===== src/rtl/pipe_stage_reg.sv =====
// pipe_stage_reg: pipeline stage register with stall, flush-to-bubble, Tuse/Tnew countdown
//   clk, clr (sync active-high reset), en (advance), flush (insert bubble), valid_in
//   pc_in/ins_in, opnd_in (N_OPND packed DATA_W channels), imm_in, rs/rt/rd_in, tuse/tnew_in
//   *_out registered copies; wr_pending = valid_out & rd_out!=0 & tnew_out!=0
//   Optional macro PIPE_STAGE_PERF_EN adds stall_cnt/flush_cnt performance counters.
module pipe_stage_reg #(
  parameter int DATA_W = 32,
  parameter int N_OPND = 2,
  parameter int T_W = 2,
  parameter logic [31:0] RESET_PC = 32'h0000_3000
) (
  input  logic clk,
  input  logic clr,
  input  logic en,
  input  logic flush,
  input  logic valid_in,
  input  logic [31:0] pc_in,
  input  logic [31:0] ins_in,
  input  logic [N_OPND*DATA_W-1:0] opnd_in,
  input  logic [DATA_W-1:0] imm_in,
  input  logic [4:0] rs_in,
  input  logic [4:0] rt_in,
  input  logic [4:0] rd_in,
  input  logic [T_W-1:0] tuse_in,
  input  logic [T_W-1:0] tnew_in,
  output logic [31:0] pc_out,
  output logic [31:0] ins_out,
  output logic [N_OPND*DATA_W-1:0] opnd_out,
  output logic [DATA_W-1:0] imm_out,
  output logic [4:0] rs_out,
  output logic [4:0] rt_out,
  output logic [4:0] rd_out,
  output logic [T_W-1:0] tuse_out,
  output logic [T_W-1:0] tnew_out,
  output logic valid_out,
  output logic wr_pending
`ifdef PIPE_STAGE_PERF_EN
  ,
  output logic [31:0] stall_cnt,
  output logic [31:0] flush_cnt
`endif
);
  // initializers give the reset values from time zero
  logic [31:0] pc_q = RESET_PC;
  logic [31:0] ins_q = '0;
  logic [N_OPND*DATA_W-1:0] opnd_q = '0;
  logic [DATA_W-1:0] imm_q = '0;
  logic [4:0] rs_q = '0;
  logic [4:0] rt_q = '0;
  logic [4:0] rd_q = '0;
  logic [T_W-1:0] tuse_q = '0;
  logic [T_W-1:0] tnew_q = '0;
  logic valid_q = 1'b0;
  // saturating countdown: one stage closer, never below zero
  function automatic logic [T_W-1:0] dec(input logic [T_W-1:0] t);
    return (t == '0) ? '0 : t - 1'b1;
  endfunction
  always_ff @(posedge clk) begin
    if (clr) begin
      pc_q <= RESET_PC;
      ins_q <= '0;
      opnd_q <= '0;
      imm_q <= '0;
      rs_q <= '0;
      rt_q <= '0;
      rd_q <= '0;
      tuse_q <= '0;
      tnew_q <= '0;
      valid_q <= 1'b0;
    end else if (flush) begin
      // bubble keeps the squashed address
      pc_q <= pc_in;
      ins_q <= '0;
      opnd_q <= '0;
      imm_q <= '0;
      rs_q <= '0;
      rt_q <= '0;
      rd_q <= '0;
      tuse_q <= '0;
      tnew_q <= '0;
      valid_q <= 1'b0;
    end else if (en) begin
      pc_q <= pc_in;
      ins_q <= ins_in;
      opnd_q <= opnd_in;
      imm_q <= imm_in;
      rs_q <= rs_in;
      rt_q <= rt_in;
      rd_q <= valid_in ? rd_in : 5'd0;
      tuse_q <= valid_in ? dec(tuse_in) : '0;
      tnew_q <= valid_in ? dec(tnew_in) : '0;
      valid_q <= valid_in;
    end
  end
  assign pc_out = pc_q;
  assign ins_out = ins_q;
  assign opnd_out = opnd_q;
  assign imm_out = imm_q;
  assign rs_out = rs_q;
  assign rt_out = rt_q;
  assign rd_out = rd_q;
  assign tuse_out = tuse_q;
  assign tnew_out = tnew_q;
  assign valid_out = valid_q;
  assign wr_pending = valid_q && (rd_q != 5'd0) && (tnew_q != '0);
`ifdef PIPE_STAGE_PERF_EN
  logic [31:0] stall_q = '0;
  logic [31:0] flush_q = '0;
  always_ff @(posedge clk) begin
    if (clr) begin
      stall_q <= '0;
      flush_q <= '0;
    end else if (flush) flush_q <= flush_q + 32'd1;
    else if (!en && valid_q) stall_q <= stall_q + 32'd1;
  end
  assign stall_cnt = stall_q;
  assign flush_cnt = flush_q;
`endif
endmodule


===== config.mk =====
export PLATFORM = asap7
export DESIGN_NAME = pipe_stage_reg
export DESIGN_NICKNAME = d
export VERILOG_FILES = /design/src/rtl/pipe_stage_reg.sv
export SDC_FILE = /design/constraint.sdc
export NUM_CORES = 1
export LEC_CHECK = 0
export BUFFER_PORTS_ARGS = -buffer_cell BUFx4_ASAP7_75t_R
export CORE_MARGIN = 1.5
export CORE_UTILIZATION = 49
export CORNER = TC
export DETAILED_ROUTE_END_ITERATION = 10
export GPL_TIMING_DRIVEN = 1
export HOLD_SLACK_MARGIN = 6.0
export PLACE_DENSITY = 0.9
export SYNTH_ARGS = -nofsm -noshare
export SYNTH_HDL_FRONTEND = slang
export SYNTH_SLANG_ARGS = --single-unit

===== constraint.sdc =====
# times in ps, capacitances in fF
create_clock -name clk -period 170 [get_ports clk]
set_input_delay 34 -clock clk [delete_from_list [all_inputs] [get_ports clk]]
set_output_delay 34 -clock clk [all_outputs]
set_load 5 [all_outputs]

Word level (Yosys, flattened, before mapping)
Index checks and enable logic that the tools add are counted.
- bits in registers: 180
- bits of input ports: 184
- output and inout bits: 181
- word-level logic and storage cells: 27
- add/sub/neg operators: 2
- multiplexer cells: 7
- reduce and logical (&&, ||, !) cells: 8
- operators by type and width (kind ; number):
    2-to-1 mux 32 bit ; 2
    2-to-1 mux 2 bit ; 4
    2-to-1 mux 5 bit ; 1
    nonzero test 5 bit ; 1
    logical NOT 2 bit ; 2
    nonzero test 2 bit ; 2
    subtractor 2 x 1 -> 2 bit (second input constant) ; 2
    logical AND 1 bit ; 2
    OR reduction 2 bit ; 1

Logic depth before layout (Yosys ltp)
Gate-level depths: netlist (run 1).
- depth after elaboration: 3
- mapped depth: 5
- depth with buffers taken out: 3

Worst setup path before layout (run 1)
No wires, ideal clock.
- path type: input to register
- start: in en
- end: reg ins_q[0] (netlist: ins_out[0])
- arrival time: 144.7 ps
- path slack: 5.1 ps
- stages on the path: 5
- buffers on the path: 3
- path through: BUFx6f BUFx6f BUFx3 NAND2x1 OA211x2
- RTL lines (what ; RTL line ; text):
    start, declared ; 14 ; input logic en,
    end signal, assigned ; 84 ; ins_q <= ins_in;
    end, declared ; 45 ; logic [31:0] ins_q = '0;

Worst setup path after layout (run 1)
- start: reg rd_q[4] (netlist: rd_out[4])
- end: out wr_pending
- cells in the longest elaborated chain, start to end: 3
- RTL lines (what ; RTL line ; text):
    start, declared ; 50 ; logic [4:0] rd_q = '0;
    start signal, assigned ; 89 ; rd_q <= valid_in ? rd_in : 5'd0;
    nonzero test 5 bit ; 105 ; assign wr_pending = valid_q && (rd_q != 5'd0) && (tnew_q != '0);
    logical AND 1 bit (2 in a row) ; 105 ;
    end, declared ; 36 ; output logic wr_pending
Every way passes these cells.

==> results of run 1 <==
power by group through the flow:
stage,sequential [mW],combinational (mW),clock (mW)
2_1_floorplan,1.38,0.336,0
3_3_place_gp,1.38,0.578,0
3_5_place_dp,1.38,0.583,0
4_1_cts,1.34,0.764,1.14
5_1_grt,1.35,0.856,1.19
6_report,1.35,0.839,1.16
cell type report:
| cell class | instances | area [µm²] |
|---|---|---|
| multi-input combinational | 376 | 38.2 |
| sequential | 180 | 52.5 |
| inverter | 322 | 15.9 |
| timing repair buffer | 747 | 77.4 |
| clock inverter | 12 | 2.65 |
| tap | 108 | 3.15 |
| fill | 570 | 23.3 |
| clock buffer | 19 | 4.24 |
worst reg2reg max path, stage by stage, from the launching register on:
cell and delay (ps):
DFFHQNx1 59, BUFx3 26, BUFx3 18, BUFx3 17, NOR2x1 9, OA21x2 23
final timing paths:
| check | cells past startpoint | startpoint | end |
|---|---|---|---|
| max | 3 | rd_out[4] | wr_pending |
| max reg2reg | 5 | rd_out[0] | rd_out[0] |
| min | 4 | imm_in[29] | imm_out[29] |
| min reg2reg | 2 | imm_out[29] | imm_out[29] |
stage by stage:
step / setup TNS (ps) / std cells / setup WS (ps) / hold WS, ps / total power [mW]
final: -8082 / 1764 / -105 / 9.47 / 3.35
after global routing: -9142 / 1764 / -112 / 5.35 / 3.39
after CTS: -7588 / 1697 / -100 / 6.03 / 3.24
after detailed placement: -1997 / 1379 / -15.8 / 71.0 / 1.97
after global placement: -1790 / 1379 / -14.7 / 70.2 / 1.96
after floorplan: 0 / 937 / 5.10 / 39.7 / 1.72
cells in the final DEF (no fill, tap or decap):
cell and instances:
INVx1 196, OR2x2 2, INVx2 126, AND5x1 1, BUFx4 183, INVx8 2, INVx5 3, BUFx24 5
CKINVDCx8 2, OA21x2 10, DFFHQNx1 180, BUFx6f 194, AOI211x1 1, AND2x2 1, AND3x1 5, CKINVDCx5p33 2
NAND2x1 170, INVx3 1, BUFx4f 1, BUFx8 1, OA211x2 168, AND4x1 4, NOR2x2 1, CKINVDCx6p67 2
BUFx2 211, NOR2x1 10, AO21x1 3, BUFx3 155, BUFx10 16
what timing repair did:
item / 4_1_cts / 5_1_grt
setup endpoints to repair: 181 / 181
setup buffers: 80 / 66
gates resized for setup: 382 / 105
hold buffers: 208 / 3
endpoints found under the hold margin: 168 / 3
cell families after synthesis:
kind of cell,count (synthesis)
buffers and inverters,381
AND/OR/NAND/NOR,194
AO/OA/AOI/OAI,182
flip-flops,180
state kept, by name, summed over array words and instances (netlist names):
signal and count:
tnew_out 2, rs_out 5, ins_out 32, rt_out 5, tuse_out 2, rd_out 5, opnd_out 64, imm_out 32
valid_out 1, pc_out 32
layer usage:
layer	track usage (%)	share of wire (%)	up-vias
M1	-	-	4221
M2	28.6	27	6119
M3	33.6	50	1336
M4	8.31	16	306
M5	6.00	6.5	0
M6	0	0	0
M7	0	0	-
==> results_dict.tcl, run 1 <==
set metrics [dict create \
    top_cells_by_area_synth "DFFHQNx1 48%, OA211x2 18%, NAND2x1 14%" \
    antenna-diode-count 0 \
    synth_simple_gate_area_share_pct 15.6 \
    groute.usage.overall_pct 15.7 \
    failed_checks "negative setup slack" \
    async_reset_ff_share_pct 0 \
    per_cell_via_count_in_the_routed_design 6.79 \
    setup_viol 181 \
    total_detailed_routing_wirelength_um 4890 \
    die_area_um2 322 \
    cts_tree "built" \
    path_delay_family "flip-flops" \
    internal_portion_of_total_power_mw 2.35 \
    xor_xnor_cell_area_share_of_the_yosys_netlist_pct 0 \
    critPathMaxStageDelay_ps 61 \
    swShare_pct 29.8 \
    yosysTopAreaCellShare_pct 47.9 \
    max_clock_freq_ghz 3.64 \
    coreArea_um2 217 \
    cp.buffers_inverters 1 \
    grt_max_degree 57 \
    clock_pin_slew_on_the_worst_setup_and_hold_paths_ps 20 \
    hold_violations 0 \
    arrival_ps 241 \
    hold_path.class "input pin to register" \
    synth_flop_cell "DFFHQNx1" \
    cts_sinks 180 \
    max-cap-violations 0 \
    cts_root_buffer "BUFx4" \
    worstSetupEndpointType "primary output" \
    yosysSeqAreaShare_pct 47.9 \
    register_share_of_total_power_pct 40.3 \
    timing.clock.skew_ps 0 \
    setup.worst_path.start_class "register" \
    power-per-cell-area_nw_per_um2 17300 \
    worst_pin_slew_ps 78.4 \
    htreeDepth 4 \
    slack_of_the_critical_path_ps -105 \
    route.detailed.drc 0 \
    m4_length_um 784 \
    hpwlAfterDp_um 2290 \
    synthTopCellsByCount "322 x INVx1, 180 x DFFHQNx1, 170 x NAND2x1, 168 x OA211x2, 42 x BUFx2" \
    dr_total_vias 12000 \
    pwr-share-clk_pct 34.6 \
    cp.required_ps 136 \
    final_antenna_net_count 0 \
    total_leakage_power_nw 222 \
    comb_power_share_pct 25.0 \
    port_buffers 364 \
    vdd_ir_drop_max_uv 8900 \
    worst_skew_pair.late_latency_ps 86 \
    grt_pass1_wl_um 6300 \
    synth.most_common_cell "INVx1" \
    start_util_pct 50.4 \
    postSynthCellCount 937 \
    place.gp.congestion 0.585 \
    first_iter_violations 335 \
    yosysTopAreaCell "DFFHQNx1" \
    mappedNetlistNets 1121 \
    netlist-cell-type-count 17 \
    area_delta_synth_final_pct 77.1 \
    critPathMaxFanout 2 \
    cts_inserted_buffers 17 \
    maxSlewHeadroom_pct 75.5 \
    global_route_overflow 0 \
    horizontal_extent_of_the_die_um 18.0 \
    outcome "finished with violations" \
    slowest_stage "DFFHQNx1" \
    avgSynthCellArea_um2 0.117 \
    main_combinational_cell_family_by_area_after_synthesis "compound AO/OA/AOI/OAI gates" \
    timing.final.crit_period_ps 275 \
    p_sw_uw 997 \
    rows 54 \
    synthesis_stage_register_bit_count 180 \
    utilization_pct 89.3 \
    drive_gt1_share_pct 65.6 \
    final_cell_area_um2 194 \
    reg2reg_setup_slack_ps 10 \
    worstSetupPathType "register to primary output" \
    final.period_utilization_pct 162 \
    placement.cell_area_um2 150 \
    crit_path_cell_trace "AND5x1, AOI211x1, BUFx4f" \
    wl_m2_um 1320 \
    synth_compound_area_share_pct 19.2 \
    post_drt_wl_per_cell_um 2.77 \
    synth-adder-area-share_pct 0 \
    finish.net_count 1828 \
    syn_area_um2 110 \
    slew_violations 0 \
    io_pins 365 \
    synth_warnings 1 \
    fp.dieH_um 18.0 \
    rsz0062_at_grt "true" \
    m3RoutedLength_um 2470 \
    drtPass1Iterations 4 \
    vias_in_the_first_global_route 10900 \
    cts-root-to-sink-buffers 2 \
]
Power figures use the tool's default switching activity.
==> run 2, diff against run 1 <==
--- a/config.mk
+++ b/config.mk
@@ -12,6 +12,7 @@
 export DETAILED_ROUTE_END_ITERATION = 10
 export GPL_TIMING_DRIVEN = 1
 export HOLD_SLACK_MARGIN = 6.0
+export MAX_ROUTING_LAYER = M5
 export PLACE_DENSITY = 0.9
 export SYNTH_ARGS = -nofsm -noshare
 export SYNTH_HDL_FRONTEND = slang
==> run 2 against run 1 <==
  * Worst setup slack better by 4.2 ps
  * Fmax up 1.6%
  * Sequential share of layout area decreased by 0.26 points
  * Die area unchanged
  * Sequential power about the same
  * Largest cell class unchanged
  * Hold slack got worse by 0.77 ps
  * The run still ends with negative setup slack unresolved
  * Clock skew unchanged
  * Critical path type unchanged
  * Cell area up 0.96%
  * Global-route usage grew 5.2 points
==> results_dict.tcl, run 2 (synthesized netlist as in run 1, its figures left out) <==
set metrics [dict create \
    groute.usage.overall_pct 20.9 \
    clock_pin_slew_on_the_worst_setup_and_hold_paths_ps 21 \
    placement.setup.worst_slack_ps -18.9 \
    slack_of_the_critical_path_ps -101 \
    drtPass1Iterations 4 \
    rows 54 \
    max_clock_freq_ghz 3.69 \
    vias_in_the_first_global_route 11000 \
    total_detailed_routing_wirelength_um 4990 \
    start_util_pct 50.4 \
    horizontal_extent_of_the_die_um 18.0 \
    per_cell_via_count_in_the_routed_design 6.72 \
    antenna-diode-count 0 \
    final.fill_count 508 \
    vdd_ir_drop_max_uv 8680 \
    first_iter_violations 411 \
    hold_path.class "input pin to register" \
    grt_max_degree 59 \
    cp.required_ps 136 \
    area_delta_synth_final_pct 78.8 \
    power-per-cell-area_nw_per_um2 17400 \
    rsz0062_at_grt "true" \
    maxSlewHeadroom_pct 75.5 \
    failed_checks "negative setup slack" \
    arrival_ps 237 \
    slew_violations 0 \
    fp.dieH_um 18.0 \
    cts_sinks 180 \
    final_common_cell "BUFx2" \
    timing.clock.skew_ps 0 \
    dr_total_vias 12000 \
    critPathMaxFanout 2 \
    port_buffers 364 \
    drive_gt1_share_pct 65.9 \
    worstSetupEndpointType "primary output" \
    utilization_pct 90.2 \
    max-cap-violations 0 \
    final.period_utilization_pct 159 \
    route.detailed.drc 0 \
    place.gp.congestion 0.625 \
    hold_violations 0 \
    setup_viol 181 \
    setup.worst_path.start_class "register" \
    worst_skew_pair.late_latency_ps 85 \
    placed_cells 1378 \
    global_route_overflow 0 \
    total_leakage_power_nw 225 \
    worstSetupPathType "register to primary output" \
    finish.net_count 1843 \
    final_cell_count_no_fill 1779 \
    timing.final.crit_period_ps 271 \
    cts_tree "built" \
    final-seq-area_um2 52.5 \
    largest_reg_flops 64 \
    die_area_um2 322 \
    post_drt_wl_per_cell_um 2.81 \
    cts_inserted_buffers 17 \
    final_antenna_net_count 0 \
    io_pins 365 \
    layout_common_cells "212 x BUFx2, 196 x INVx1, 192 x BUFx6f" \
    coreArea_um2 217 \
    hpwlAfterDp_um 2300 \
    cts_root_buffer "BUFx4" \
    grt_pass1_wl_um 6430 \
    outcome "finished with violations" \
    worst_pin_slew_ps 78.4 \
    multi_input_comb_area_um2 38.2 \
    htreeDepth 4 \
    cts-root-to-sink-buffers 2 \
]
## run 2: report_power, final
group          leakage, nW  internal, mW  switching (mW)
logic                  176         0.460           0.386
clock network         9.00         0.639           0.578
registers             40.3          1.31          0.0363
total                  225          2.41            1.00
## run 2: metrics by stage
stage	TNS [ps]	hold WS [ps]	power [mW]	instance area (µm²)
floorplan	0	39.7	1.72	110
global placement	-2129	70.8	1.96	149
detailed placement	-2337	71.0	1.97	149
CTS	-7852	6.04	3.30	188
global route	-9118	6.69	3.46	196
finish	-8030	8.71	3.41	196
## run 2: timing repair
item | in CTS | in global routing
gates resized for setup | 388 | 100
endpoints found under the setup margin | 181 | 181
setup buffers | 86 | 74
endpoints found under the hold margin | 169 | 3
hold buffers | 209 | 3
pin swaps | 2 | 1
## run 2: worst max-delay path, stage by stage, from the launching register on
cell and delay, ps:
DFFHQNx1 57, AND5x1 46, AOI211x1 13, BUFx5 32
## run 2: worst paths after layout
check	start	endpoint	slack, ps	cells past startpoint
min	opnd_in[16]	opnd_out[16]	9	4
max	rd_out[2]	wr_pending	-101	3
min reg2reg	imm_out[20]	imm_out[20]	78	2
max reg2reg	tnew_out[0]	tnew_out[0]	7	5
## run 2: layer usage
layer,up-vias,routed length (µm),track usage (%)
M1,4251,-,-
M2,6067,1380,30.2
M3,1349,2530,35.0
M4,286,749,6.86
M5,0,325,5.79
M6,0,0,-
M7,-,0,-
## run 2: layout make-up
cell class / count / area share (%)
Inverter: 322 / 8.13
Timing Repair Buffer: 762 / 40.2
Tap cell: 108 / 1.61
Clock buffer: 20 / 2.39
Multi-Input combinational cell: 376 / 19.5
Clock inverter: 11 / 1.42
Sequential cell: 180 / 26.8
==> run 3, diff against run 2 <==
--- a/config.mk
+++ b/config.mk
@@ -14,6 +14,8 @@
 export HOLD_SLACK_MARGIN = 6.0
 export MAX_ROUTING_LAYER = M5
 export PLACE_DENSITY = 0.9
+export SKIP_CTS_REPAIR_TIMING = 1
 export SYNTH_ARGS = -nofsm -noshare
 export SYNTH_HDL_FRONTEND = slang
 export SYNTH_SLANG_ARGS = --single-unit
+export TNS_END_PERCENT = 20
==> run 3 against run 2 <==
  * The run still ends with negative setup slack unresolved
  * Cell area shrank 5.8%
  * Largest power group unchanged
  * Critical endpoint unchanged
  * Clock power is essentially flat
  * Critical path depth unchanged
==> results_dict.tcl, run 3 (synthesized netlist as in run 1, its figures left out) <==
set metrics [dict create \
    htreeDepth 4 \
    cts_inserted_buffers 17 \
    drive_gt1_share_pct 61.2 \
    hpwlAfterDp_um 2300 \
    cts-root-to-sink-buffers 2 \
    horizontal_extent_of_the_die_um 18.0 \
    setup.worst_path.start_class "register" \
    timing.final.crit_period_ps 267 \
    die_area_um2 322 \
    final.period_utilization_pct 157 \
    dr_total_vias 10700 \
    layout_common_cells "226 x INVx1, 217 x BUFx2, 192 x BUFx6f" \
    setup_viol 181 \
    slack_of_the_critical_path_ps -97.3 \
    timing.clock.skew_ps 0 \
    vias_in_the_first_global_route 8341 \
    cts_root_buffer "BUFx4" \
    hold_violations 0 \
    coreArea_um2 217 \
    worst_pin_slew_ps 100 \
    outcome "finished with violations" \
    first_iter_violations 253 \
    vdd_ir_drop_max_uv 7520 \
    io_pins 365 \
    worst_skew_pair.late_latency_ps 86 \
    final.fill_count 635 \
    final_common_cell "INVx1" \
    start_util_pct 50.4 \
    fp.dieH_um 18.0 \
    worstSetupPathType "register to primary output" \
    hold_path.class "input pin to register" \
    route.detailed.drc 0 \
    rsz0062_at_grt "true" \
    critPathMaxFanout 2 \
    max_clock_freq_ghz 3.74 \
    finish.net_count 1719 \
    grt_max_degree 59 \
    total_detailed_routing_wirelength_um 4150 \
    max-cap-violations 0 \
    cts_sinks 180 \
    final_antenna_net_count 0 \
    failed_checks "negative setup slack" \
    totalNegativeSetupSlack_ps -7852 \
    antenna-diode-count 0 \
    m3RoutedLength_um 2110 \
    per_cell_via_count_in_the_routed_design 6.46 \
    place.gp.congestion 0.625 \
    post_drt_wl_per_cell_um 2.51 \
    maxSlewHeadroom_pct 68.7 \
    largest_reg_flops 64 \
    total_leakage_power_nw 204 \
    port_buffers 364 \
    clock_pin_slew_on_the_worst_setup_and_hold_paths_ps 19 \
    groute.usage.overall_pct 13.9 \
    area_delta_synth_final_pct 68.4 \
    global_route_overflow 0 \
    m4_length_um 565 \
    drtPass1Iterations 4 \
    cp.required_ps 136 \
    multi_input_comb_area_um2 38.2 \
    cts_tree "built" \
    arrival_ps 233 \
    rows 54 \
    slew_violations 0 \
    final-seq-area_um2 52.5 \
    power-per-cell-area_nw_per_um2 18000 \
    grt_pass1_wl_um 4360 \
    utilization_pct 84.9 \
    wl_m2_um 1260 \
    worstSetupEndpointType "primary output" \
]
==> run 3: worst paths after layout <==
| path | slack [ps] | from | depth (start not counted) | end |
|---|---|---|---|---|
| min | 9 | opnd_in[26] | 4 | opnd_out[26] |
| max | -97 | rd_out[2] | 3 | wr_pending |
| min reg2reg | 78 | ins_out[19] | 2 | ins_out[19] |
| max reg2reg | 29 | rd_out[0] | 4 | rd_out[0] |
==> run 3: worst max-delay path, cell delays in order, from the launching register on <==
cell,delay [ps]
DFFHQNx1,56
AND5x1,45
AOI211x1,15
BUFx4f,29
==> run 3: cell type report <==
type                            count  area share (%)
Sequential cell                   180            28.4
Timing Repair Buffer              638            36.7
Inverter                          322            8.39
Clock inverter                     11            1.51
Clock buffer                       20            2.54
Multi-Input combinational cell    376            20.7
Tap cell                          108            1.71
==> run 3: through the flow <==
stage                     cells  hold slack [ps]  worst slack [ps]  total power [mW]  cell area [µm²]
after floorplan             937             39.7              5.10              1.72              110
after global placement     1378             70.8             -20.7              1.96              149
after detailed placement   1378             71.0             -18.9              1.97              149
after CTS                  1409            -19.1              -110              3.12              157
after global routing       1655             4.92              -106              3.38              185
final                      1655             8.68             -97.3              3.32              185
==> run 3: where the power goes <==
group | switching, mW | internal [mW] | leakage, nW
clock network | 0.569 | 0.639 | 9.00
registers | 0.0334 | 1.31 | 40.3
logic | 0.355 | 0.414 | 155
==> run 3: layer usage <==
layer | track usage, % | share of wire (%)
M6 | - | 0
M3 | 18.8 | 51
M7 | - | 0
M2 | 21.7 | 30
M5 | 4.82 | 5.2
M4 | 7.62 | 14
